## config.mk

```make
export PLATFORM = ihp-sg13g2
export DESIGN_NAME = tagged_port_serializer
export DESIGN_NICKNAME = d
export VERILOG_FILES = /design/src/rtl/tagged_port_serializer.sv
export SDC_FILE = /design/constraint.sdc
export NUM_CORES = 1
export LEC_CHECK = 0
export ABC_CLOCK_PERIOD_IN_PS = 1100
export BUFFER_PORTS_ARGS = -buffer_cell sg13g2_buf_1
export CAP_MARGIN = 10
export CORE_ASPECT_RATIO = 1.2
export CORE_MARGIN = 35
export CORE_UTILIZATION = 50
export CTS_BUF_LIST = sg13g2_buf_4
export CTS_CLUSTER_DIAMETER = 40
export DETAILED_ROUTE_END_ITERATION = 7
export HOLD_SLACK_MARGIN = 0.06
export PLACE_DENSITY_LB_ADDON = 0.12
export REMOVE_ABC_BUFFERS = 1
export SYNTH_ARGS = -nofsm -noshare
export SYNTH_HDL_FRONTEND = slang
export SYNTH_SLANG_ARGS = --single-unit
```

## constraint.sdc

```tcl
create_clock -name clk -period 1.1 [get_ports clk]
set_input_delay 0.11 -clock clk [delete_from_list [all_inputs] [get_ports clk]]
set_output_delay 0.11 -clock clk [all_outputs]
set_load 0.05 [all_outputs]
```

## src/rtl/tagged_port_serializer.sv

```systemverilog
// tagged_port_serializer: sends a wide tagged word as a header beat plus LANE_W-bit data beats, LSB lane first.
// Defining TAGGED_PORT_SERIALIZER_PARITY_EN appends an even-parity beat to each frame.
module tagged_port_serializer #(
    parameter int DATA_W = 32,
    parameter int TAG_W  = 2,
    parameter int LANE_W = 8
) (
    input  logic              clk,
    input  logic              rst,
    input  logic              in_valid,
    output logic              in_ready,
    input  logic [TAG_W-1:0]  in_tag,
    input  logic [DATA_W-1:0] in_data,
    output logic              out_valid,
    input  logic              out_ready,
    output logic [LANE_W-1:0] out_data,
    output logic              out_first,
    output logic              out_last,
    output logic              busy
);
    localparam int BEATS = DATA_W / LANE_W;
    localparam int CW = $clog2(BEATS + 1);
    localparam int IW = BEATS > 1 ? $clog2(BEATS) : 1;
    localparam logic [CW-1:0] LAST = CW'(BEATS - 1);
`ifdef TAGGED_PORT_SERIALIZER_PARITY_EN
    localparam logic PAR_EN = 1'b1;
`else
    localparam logic PAR_EN = 1'b0;
`endif

    if (DATA_W % LANE_W != 0) begin : g_bad_data_w
        $error("DATA_W must be a multiple of LANE_W");
    end
    if (TAG_W > LANE_W) begin : g_bad_tag_w
        $error("TAG_W must not exceed LANE_W");
    end

    typedef enum logic [1:0] {IDLE, HDR, DATA, PAR} state_t;

    state_t            state_q, state_d;
    logic [CW-1:0]     cnt_q, cnt_d;
    logic [DATA_W-1:0] data_q, data_d;
    logic              out_valid_q, out_valid_d;
    logic [LANE_W-1:0] out_data_q, out_data_d;
    logic              out_first_q, out_first_d;
    logic              out_last_q, out_last_d;
    logic [CW-1:0]     nxt;
    logic [LANE_W-1:0] lanes [BEATS];
`ifdef TAGGED_PORT_SERIALIZER_PARITY_EN
    logic [TAG_W-1:0]  tag_q, tag_d;
`endif

    assign in_ready  = !rst && state_q == IDLE;
    assign busy      = state_q != IDLE;
    assign out_valid = out_valid_q;
    assign out_data  = out_data_q;
    assign out_first = out_first_q;
    assign out_last  = out_last_q;
    assign nxt       = cnt_q + 1'b1;

    always_comb begin
        for (int i = 0; i < BEATS; i++) lanes[i] = data_q[i*LANE_W +: LANE_W];
    end

    // Outputs are computed one cycle ahead so every beat leaves straight from a flop.
    always_comb begin
        state_d     = state_q;
        cnt_d       = cnt_q;
        data_d      = data_q;
        out_valid_d = out_valid_q;
        out_data_d  = out_data_q;
        out_first_d = out_first_q;
        out_last_d  = out_last_q;
`ifdef TAGGED_PORT_SERIALIZER_PARITY_EN
        tag_d       = tag_q;
`endif
        case (state_q)
            IDLE: if (in_valid && in_ready) begin
                state_d     = HDR;
                cnt_d       = '0;
                data_d      = in_data;
                out_valid_d = 1'b1;
                out_first_d = 1'b1;
                out_last_d  = 1'b0;
                out_data_d  = LANE_W'(in_tag);
`ifdef TAGGED_PORT_SERIALIZER_PARITY_EN
                tag_d       = in_tag;
`endif
            end
            HDR: if (out_ready) begin
                state_d     = DATA;
                out_first_d = 1'b0;
                out_data_d  = lanes[0];
                out_last_d  = !PAR_EN && LAST == '0;
            end
            DATA: if (out_ready) begin
                if (cnt_q == LAST) begin
`ifdef TAGGED_PORT_SERIALIZER_PARITY_EN
                    state_d     = PAR;
                    out_data_d  = LANE_W'(^{tag_q, data_q});
                    out_last_d  = 1'b1;
`else
                    state_d     = IDLE;
                    out_valid_d = 1'b0;
                    out_last_d  = 1'b0;
                    out_data_d  = '0;
`endif
                end else begin
                    cnt_d      = nxt;
                    out_data_d = lanes[nxt[IW-1:0]];
                    out_last_d = !PAR_EN && nxt == LAST;
                end
            end
            default: if (out_ready) begin
                state_d     = IDLE;
                out_valid_d = 1'b0;
                out_last_d  = 1'b0;
                out_data_d  = '0;
            end
        endcase
    end

    always_ff @(posedge clk or posedge rst) begin
        if (rst) begin
            state_q     <= IDLE;
            cnt_q       <= '0;
            data_q      <= '0;
            out_valid_q <= 1'b0;
            out_data_q  <= '0;
            out_first_q <= 1'b0;
            out_last_q  <= 1'b0;
`ifdef TAGGED_PORT_SERIALIZER_PARITY_EN
            tag_q       <= '0;
`endif
        end else begin
            state_q     <= state_d;
            cnt_q       <= cnt_d;
            data_q      <= data_d;
            out_valid_q <= out_valid_d;
            out_data_q  <= out_data_d;
            out_first_q <= out_first_d;
            out_last_q  <= out_last_d;
`ifdef TAGGED_PORT_SERIALIZER_PARITY_EN
            tag_q       <= tag_d;
`endif
        end
    end
endmodule

```

==> results of run 1 <==
worst max path at each step:
stage,start,endpoint,slack (ns),depth (start not counted)
detailed placement,state_q[1]$_DFFE_PP0P_,data_q[5]$_DFFE_PP0P_,0.08,5
global placement,state_q[1]$_DFFE_PP0P_,out_data[0]$_DFFE_PP0P_,0.11,5
floorplan,state_q[1]$_DFFE_PP0P_,out_data[2]$_DFFE_PP0P_,-0.50,4
global route,state_q[0]$_DFFE_PP0P_,data_q[29]$_DFFE_PP0P_,0.007,5
CTS,state_q[1]$_DFFE_PP0P_,out_data[1]$_DFFE_PP0P_,0.06,5
finish,state_q[0]$_DFFE_PP0P_,data_q[28]$_DFFE_PP0P_,0.07,5
cells in the mapped netlist:
cell type,n,area [µm²]
nand3b_1,1,12.7
buf_4,6,87.1
nor2_1,2,14.5
nand4_1,1,10.9
nor3_2,1,16.3
mux2_1,40,726
inv_1,7,38.1
nand3_1,5,45.4
and3_1,3,38.1
nand2b_1,9,81.6
buf_2,3,27.2
nor4_1,1,10.9
dfrbpq_1,48,2350
a21o_1,1,12.7
or2_1,7,63.5
nand2_2,1,10.9
a21oi_1,16,145
nor2b_1,9,81.6
nand2_1,5,36.3
a221oi_1,2,29.0
o21ai_1,7,63.5
buf_1,3,21.8
a22oi_1,9,97.6
flip-flops by register name, summed over array words and instances (netlist names):
name / cells
out_data: 8
state_q: 2
out_valid: 1
cnt_q: 3
out_last: 1
data_q: 32
out_first: 1
metrics by stage:
step                utilization (%)  power (W)  setup TNS, ns  cell area (µm²)
CTS                            62.6    0.00665              0             4820
global placement               58.5    0.00589              0             4510
floorplan                         -    0.00532         -21.79             3890
global route                   66.6    0.00699              0             5140
finish                         66.6    0.00664              0             5140
detailed placement             58.5    0.00597              0             4510
power by group through the flow:
stage               clock (W)  sequential (W)  combinational, W
CTS                  0.000676         0.00387           0.00211
global placement            0         0.00386           0.00203
finish               0.000657         0.00386           0.00212
floorplan                   0         0.00415           0.00117
detailed placement          0         0.00390           0.00207
global route         0.000737         0.00394           0.00232
cells by family (layout without fill, tap and decap cells):
kind of cell,count (synthesis),in the layout,synth area share [%]
AO/OA/AOI/OAI,35,35,8.65
buffers and inverters,19,125,4.33
flip-flops,48,48,58.5
multiplexers,40,40,18.0
AND/OR/NAND/NOR,45,45,10.5
area by class of cell:
type,instances,area (µm²),area share [%]
inverter,7,38.1,0.742
timing repair buffer,109,1120,21.8
clock buffer,9,131,2.54
sequential,48,2350,45.8
multi-input combinational,120,1500,29.1
routing by layer:
metal   GRT usage, %  up-vias
Metal1             -      912
Metal2          12.0      787
Metal3          6.50       31
Metal4             0        2
Metal5             0        -
timing repair:
action,4_1_cts,5_1_grt
endpoints found under the hold margin,11,19
setup endpoints to repair,0,7
resized for setup,0,2
hold buffers,11,19
==> results.cfg, run 1 <==
[final_layout]
fillCellCount = 373
final_common_cell = buf_1
diodes = 0
fin_cells = 293
drive_above_1_share_pct = 8.87
area_growth_syn_to_layout_pct = 27.7
layout_common_cells = buf_1, dfrbpq_1, mux2_1, dlygate4sd3_1, a21oi_1
nNetsFinal = 333

[sta]
finalCritPeriodShare_pct = 93.6
min_period_ns = 1.03
tightest_slew_ns = 0.264
fmax_mhz = 971
slew_headroom_pct = 89.5
setup_ws_ns = 0.0700
setup_viol = 0
holdWs_ns = 0.0898
finalHoldViolations = 0
rsz0062_at_grt = no
final-max-slew-violation-count = 0
drv_fanout = 0
fin_worst_skew_ns = 0.00340

[critical_path]
critPathTopFamily = buffers and inverters
cp_common_cell = buf_2
reg2regPathDepth = 5
crit_path_cell_trace = nor3_2 > nand2_2 > buf_2 > buf_2 > mux2_1
cp.arrival_ns = 1.13
worstPathMaxFanout = 8
criticalPathCategory = register to register
cp-start-kind = register
r2r_slack_ns = 0.07
worst-path-buf-inv = 2
timing.rr.start = state_q[0]$_DFFE_PP0P_
crit_slowest_cell = dfrbpq_1
cp.required_ns = 1.20
rr_endpoint = data_q[28]$_DFFE_PP0P_
critPathMaxStageDelay_ns = 0.24
cp-end-kind = register

[logic_synthesis]
yosys_warnings = 1
yosysSeqAreaShare_pct = 58.5
synth_area_mm2 = 0.00402
synth_seq_cells = 48
synthCells = 187
synth_cell_types = 23
syn_area_per_cell_um2 = 21.5

[placement]
numPortBuffers = 50
hpwl_um = 6660
dp.cells = 254
place_ws_ns = 0.0806
place.gp.congestion = 0.514

[floorplanning]
die_area_mm2 = 0.0256
start_util_pct = 52.2
die_height_um = 168
nWellTaps = 0
die_w_um = 152
rows = 25
ios = 51
core_area_mm2 = 0.00771

[pwr]
p_comb_share_pct = 31.9
power.internal_w = 0.00484
swShare_pct = 27.2
seqPwrFrac_pct = 58.2
power_switching_w = 0.00180
leakagePower_nw = 198
ir_drop_v = 0.0116
p_per_area_mw_per_mm2 = 1290
clock_power_share_pct = 9.9

[route]
vias = 1732
drtAntennaViolNets = 0
routed.top_layer = Metal5
via_per_inst = 5.91
wl_metal4_um = 159
wl_per_cell_um = 28.9
drcViolationCount = 0
drtPass1Iterations = 4
route.metal3.wl_um = 3370
routed_wl_um = 8470
drt-metal2-wl_um = 4930
drtIter0Drc = 83

[grt]
grt_max_degree = 9
antenna_found_initial = 0
track_usage_pct = 4.48
grt_pass1_vias = 1815
grt_pass1_wl_um = 12700
overflow = 0

[clocking]
root_buffer = buf_4
clock_latency_ns = 0.22
clkSinkCount = 48
cts_buffers = 9
cts_post_setup_buffers_inserted = 0
cts_tree = done
clkTransAtPathRegs_ns = 0.05
cts.htree.levels = 3
clockBufferDepth = 2

[worst_hold_path]
whs_endpoint = data_q[29]$_DFFE_PP0P_
hp-class = input pin to register
min_from = in_data[29]
hold_depth = 2

[run_status]
status = finished, final reports clean

[run]
maxCapViolCount = 0
Power figures use the tool's default switching activity.
==> inputs of run 2 (changes only) <==
--- a/config.mk
+++ b/config.mk
@@ -5,7 +5,8 @@
 export SDC_FILE = /design/constraint.sdc
 export NUM_CORES = 1
 export LEC_CHECK = 0
-export ABC_CLOCK_PERIOD_IN_PS = 1100
+export ABC_AREA = 1
+export ABC_CLOCK_PERIOD_IN_PS = 920
 export BUFFER_PORTS_ARGS = -buffer_cell sg13g2_buf_1
 export CAP_MARGIN = 10
 export CORE_ASPECT_RATIO = 1.2
==> constraint.sdc (replaced) <==
create_clock -name clk -period 0.92 [get_ports clk]
set_input_delay 0.092 -clock clk [delete_from_list [all_inputs] [get_ports clk]]
set_output_delay 0.092 -clock clk [all_outputs]
set_load 0.05 [all_outputs]
==> results.cfg, run 2 <==
[run_status]
status = complete, but fails checks
violations = setup timing

[floorplanning]
die_height_um = 171
die_area_mm2 = 0.0263
rows = 25
ios = 51
nWellTaps = 0
die_w_um = 154
start_util_pct = 53.6
core_area_mm2 = 0.00789

[worst_hold_path]
hp-class = input pin to register

[sta]
drv_fanout = 0
min_period_ns = 0.945
setup_ws_ns = -0.0251
fmax_mhz = 1060
fin_worst_skew_ns = 0.00388
finalCritPeriodShare_pct = 103
rsz0062_at_grt = yes
tightest_slew_ns = 0.238
slew_headroom_pct = 90.5
final-max-slew-violation-count = 0
setup_viol = 9
finalHoldViolations = 0

[grt]
antenna_found_initial = 0
track_usage_pct = 4.55
overflow = 0
grt_pass1_wl_um = 13400
grt_pass1_vias = 2041
grt_max_degree = 9

[pwr]
ir_drop_v = 0.0228
leakagePower_nw = 182
p_per_area_mw_per_mm2 = 1530
power_w = 0.00870

[logic_synthesis]
yosys_warnings = 1
synthDominantCellAreaShare_pct = 55.6
syn_area_per_cell_um2 = 19.2
synth_most_common_cell = nand2_1
synth_common_cells = nand2_1, dfrbpq_1, mux2_1
synth_top_area_cell = dfrbpq_1
synthCells = 220
synth_seq_cells = 48
synth_cell_types = 20
ys_dominant_reg_cell = dfrbpq_1
yosysSeqAreaShare_pct = 55.6
synth.area.top_cells = dfrbpq_1, mux2_1, nand2_1
synth_area_mm2 = 0.00423

[final_layout]
nNetsFinal = 388
area_growth_syn_to_layout_pct = 34.0
diodes = 0
drive_above_1_share_pct = 19.8
top_register = data_q
final_common_cell = buf_1
multi_input_area_mm2 = 0.00170
largest_reg_flops = 32
final_util_pct = 71.9
fillCellCount = 369
ff_latch_area_mm2 = 0.00236
layout_common_cells = buf_1, dfrbpq_1, mux2_1, dlygate4sd3_1, nand2_1

[route]
drcViolationCount = 0
drtIter0Drc = 62
via_per_inst = 5.30
routed_wl_um = 8740
drtAntennaViolNets = 0
wl_per_cell_um = 25.1
vias = 1845
drtPass1Iterations = 4

[placement]
hpwl_um = 6540
numPortBuffers = 50
place.gp.congestion = 0.513

[critical_path]
worstPathMaxFanout = 4
criticalPathCategory = register to register
cp-start-kind = register
cp-end-kind = register
cp.required_ns = 1.03
cp.arrival_ns = 1.06

[clocking]
root_buffer = buf_4
clock_latency_ns = 0.23
clockBufferDepth = 2
cts_buffers = 9
clkTransAtPathRegs_ns = 0.05
cts.htree.levels = 3
clkSinkCount = 48
cts_tree = done

[run]
maxCapViolCount = 0
-- run 2: cell count changes after synthesis, sizes merged, moves of 6 or more --
cell / delta
a21oi: -11
a22oi: -9
or2: -7
nand2: +46
mux2: -8
nand3: +20
nor2: +6
nor2b: +9
buf: -6
-- run 2: through the flow --
step                cells  hold WS, ns  worst slack [ns]  instance area [µm²]  TNS [ns]
finish                348        0.118           -0.0251                 5670    -0.124
global route          348        0.111           -0.0907                 5670     -2.02
CTS                   347       0.0614          -0.00754                 5560   -0.0142
detailed placement    300        0.279           -0.0598                 4750    -0.692
global placement      300        0.276           -0.0264                 4750    -0.191
floorplan             214        0.201             -2.16                 4040   -105.03
-- run 2: metal layers --
layer | routed length, µm | track usage [%] | vias up | share of wire (%)
Metal4 | 73 | 0 | 0 | 0.84
Metal2 | 4930 | 11.7 | 801 | 56
Metal5 | 0 | 0 | - | 0
Metal1 | - | - | 1024 | -
Metal3 | 3740 | 7.05 | 20 | 43
-- run 2: final timing paths --
check | start | endpoint | slack (ns) | cells past startpoint
worst max-delay path | state_q[0]$_DFFE_PP0P_ | out_data[0]$_DFFE_PP0P_ | -0.03 | 9
worst min-delay path | out_ready | cnt_q[2]$_DFFE_PP0P_ | 0.12 | 3
worst max register to register | state_q[0]$_DFFE_PP0P_ | out_data[0]$_DFFE_PP0P_ | -0.03 | 9
worst min register to register | out_last$_DFFE_PP0P_ | out_last$_DFFE_PP0P_ | 0.29 | 2
max in group asynchronous | rst | data_q[23]$_DFFE_PP0P_ | 0.23 | 5
min in group asynchronous | rst | out_data[0]$_DFFE_PP0P_ | 0.23 | 3
-- run 2: layout make-up --
cell class | count | area share (%)
Timing Repair Buffer | 125 | 24.8
Multi-Input combinational cell | 155 | 30.0
Sequential cell | 48 | 41.6
Inverter | 11 | 1.31
Clock buffer | 9 | 2.30
-- run 2: power by group --
group / internal [W] / switching [W] / total, W
registers: 0.00424 / 0.000366 / 0.00460
clock network: 0.000360 / 0.000428 / 0.000788
logic: 0.00160 / 0.00171 / 0.00331
-- run 2: timing repair --
item	in CTS	in global routing
pin swaps	4	7
hold buffers	30	2
endpoints found under the setup margin	37	44
setup buffers	8	4
endpoints found under the hold margin	30	2
gates resized for setup	34	12
-- run 2: kinds of logic after synthesis --
kind of cell | count (synthesis) | synth area share (%)
buf+inv | 17 | 6.22
flops | 48 | 55.6
compound gates | 9 | 2.06
mux | 32 | 13.7
simple gates | 114 | 22.4
-- run 2: critical path, cell delays in order, from the launching register on --
cell and delay (ns):
dfrbpq_2 0.20, buf_8 0.08, nor2_2 0.09, inv_2 0.05
a21oi_2 0.11, buf_2 0.12, nand2_2 0.07, nand2_2 0.03
nor2b_1 0.03, nor2b_1 0.04
==> inputs of run 3 (changes only) <==
--- a/config.mk
+++ b/config.mk
@@ -7,17 +7,18 @@
 export LEC_CHECK = 0
 export ABC_AREA = 1
 export ABC_CLOCK_PERIOD_IN_PS = 920
-export BUFFER_PORTS_ARGS = -buffer_cell sg13g2_buf_1
 export CAP_MARGIN = 10
 export CORE_ASPECT_RATIO = 1.2
 export CORE_MARGIN = 35
-export CORE_UTILIZATION = 50
+export CORE_UTILIZATION = 28
 export CTS_BUF_LIST = sg13g2_buf_4
 export CTS_CLUSTER_DIAMETER = 40
 export DETAILED_ROUTE_END_ITERATION = 7
+export DONT_BUFFER_PORTS = 1
 export HOLD_SLACK_MARGIN = 0.06
 export PLACE_DENSITY_LB_ADDON = 0.12
 export REMOVE_ABC_BUFFERS = 1
+export SLEW_MARGIN = 20
 export SYNTH_ARGS = -nofsm -noshare
 export SYNTH_HDL_FRONTEND = slang
 export SYNTH_SLANG_ARGS = --single-unit
==> results.cfg, run 3 (synthesis results as in run 2) <==
[sta]
min_period_ns = 0.933
fmax_mhz = 1070
fin_tns_setup_ns = -0.0352
tightest_slew_ns = 0.244
fin_worst_skew_ns = 0.00463
rsz0062_at_grt = yes
drv_fanout = 0
finalHoldViolations = 0
setup_ws_ns = -0.0129
setup_viol = 7
finalCritPeriodShare_pct = 101
final-max-slew-violation-count = 0
slew_headroom_pct = 90.3
holdWs_ns = 0.140

[route]
wl_per_cell_um = 28.4
drtIter0Drc = 39
route.metal3.wl_um = 4420
wl_metal4_um = 33
drtAntennaViolNets = 0
routed_wl_um = 9000
vias = 1742
drtPass1Iterations = 4
drt-metal2-wl_um = 4550
via_per_inst = 5.50
drcViolationCount = 0

[placement]
dp.cells = 265
numPortBuffers = 0
hpwl_um = 7240
place.gp.congestion = 0.483

[grt]
busiest_layer = Metal2
grt_max_degree = 9
overflow = 0
grt_util_metal4_pct = 0
antenna_found_initial = 0
use_metal2_pct = 7.73
grt_pass1_wl_um = 13500
track_usage_pct = 3.37
grt_use_metal3_pct = 5.92
grt_pass1_vias = 2001

[pwr]
p_per_area_mw_per_mm2 = 1590
ir_drop_v = 0.0191
power_w = 0.00892
leakagePower_nw = 589

[run_status]
status = complete, but fails checks
violations = setup timing

[floorplanning]
die_area_mm2 = 0.0373
nWellTaps = 0
core_area_mm2 = 0.0144
die_w_um = 182
ios = 51
start_util_pct = 29.4
rows = 34
die_height_um = 205

[final_layout]
nNetsFinal = 357
drive_above_1_share_pct = 23.3
diodes = 0
top_register = data_q
layout_common_cells = dfrbpq_1, buf_1, dlygate4sd3_1, mux2_1, nand2_1
multi_input_area_mm2 = 0.00170
fin_cells = 317
area_growth_syn_to_layout_pct = 32.3
fillCellCount = 895
largest_reg_flops = 32
final_common_cell = dfrbpq_1
ff_latch_area_mm2 = 0.00236

[critical_path]
cp-start-kind = register
worstPathMaxFanout = 8
crit_path_cell_trace = nor2_2 > nand3_1 > buf_4 > buf_4 > buf_8 > mux2_1
timing.rr.start = state_q[1]$_DFFE_PP0P_
critPathTopFamily = buffers and inverters
setup.worst_path.end = data_q[30]$_DFFE_PP0P_
cp-end-kind = register
cp-startpoint = state_q[1]$_DFFE_PP0P_
worst-path-buf-inv = 3
crit_slowest_cell = dfrbpq_2
criticalPathCategory = register to register
cp.arrival_ns = 1.05
cp.required_ns = 1.04
critPathMaxStageDelay_ns = 0.20
reg2regPathDepth = 6
cp_common_cell = buf_4
rr_endpoint = data_q[30]$_DFFE_PP0P_
path_depth = 6
r2r_slack_ns = -0.01

[clocking]
cts_buffers = 9
clkTransAtPathRegs_ns = 0.05
clkSinkCount = 48
cts_tree = done
cts.htree.levels = 3
clock_latency_ns = 0.24
clockBufferDepth = 2
root_buffer = buf_4

[run]
maxCapViolCount = 0

[worst_hold_path]
hp-class = input pin to async pin
## run 3: cell types whose count changed in the layout (fill, tap and decap cells not counted), moves of 2 or more
cell / change
nand2_2: +2
buf_8: +5
nand2_1: -2
buf_4: -2
buf_16: +2
buf_1: -37
## run 3: where the power goes
| group | switching (W) | internal (W) | total (W) |
|---|---|---|---|
| registers | 0.000364 | 0.00423 | 0.00460 |
| logic | 0.00171 | 0.00180 | 0.00351 |
| clock network | 0.000444 | 0.000359 | 0.000804 |
## run 3: timing repair
action / CTS / global route
hold endpoints to repair: 37 / 0
pin swaps: 3 / 10
endpoints found under the setup margin: 39 / 43
gates resized for setup: 12 / 34
hold buffers: 33 / 0
setup buffers: 7 / 5
## run 3: worst min-delay path by stage
stage	cells after the start	end	slack [ns]
2_1_floorplan	2	cnt_q[2]$_DFFE_PP0P_	0.20
3_3_place_gp	1	data_q[19]$_DFFE_PP0P_	0.22
3_5_place_dp	1	data_q[21]$_DFFE_PP0P_	0.22
4_1_cts	5	out_data[1]$_DFFE_PP0P_	0.13
5_1_grt	2	data_q[1]$_DFFE_PP0P_	0.14
6_report	2	data_q[1]$_DFFE_PP0P_	0.14
## run 3: final cells by class
class | instances | share of cell area [%]
sequential | 48 | 42.1
multi-input combinational | 155 | 30.4
timing repair buffer | 94 | 23.8
clock buffer | 9 | 2.33
inverter | 11 | 1.36
## run 3: worst reg2reg max path, stage delays in order, from the launching register on
cell and delay, ns:
dfrbpq_2 0.20, nor2_2 0.07, nand3_1 0.09, buf_4 0.11, buf_4 0.11, buf_8 0.10, mux2_1 0.14
## run 3: per-stage QoR
stage                     setup WS [ns]  cell area [µm²]  util, %
after detailed placement        -0.0340             4570     31.8
after CTS                      -0.00625             5360     37.3
final                           -0.0129             5600     38.9
after global placement          -0.0224             4570     31.8
after global routing            -0.0801             5600     38.9
after floorplan                   -2.16             4040        -
## run 3: metal layers
layer,vias up,share of wire [%]
Metal1,965,-
Metal2,767,51
Metal3,10,49
Metal4,0,0.37
Metal5,-,0
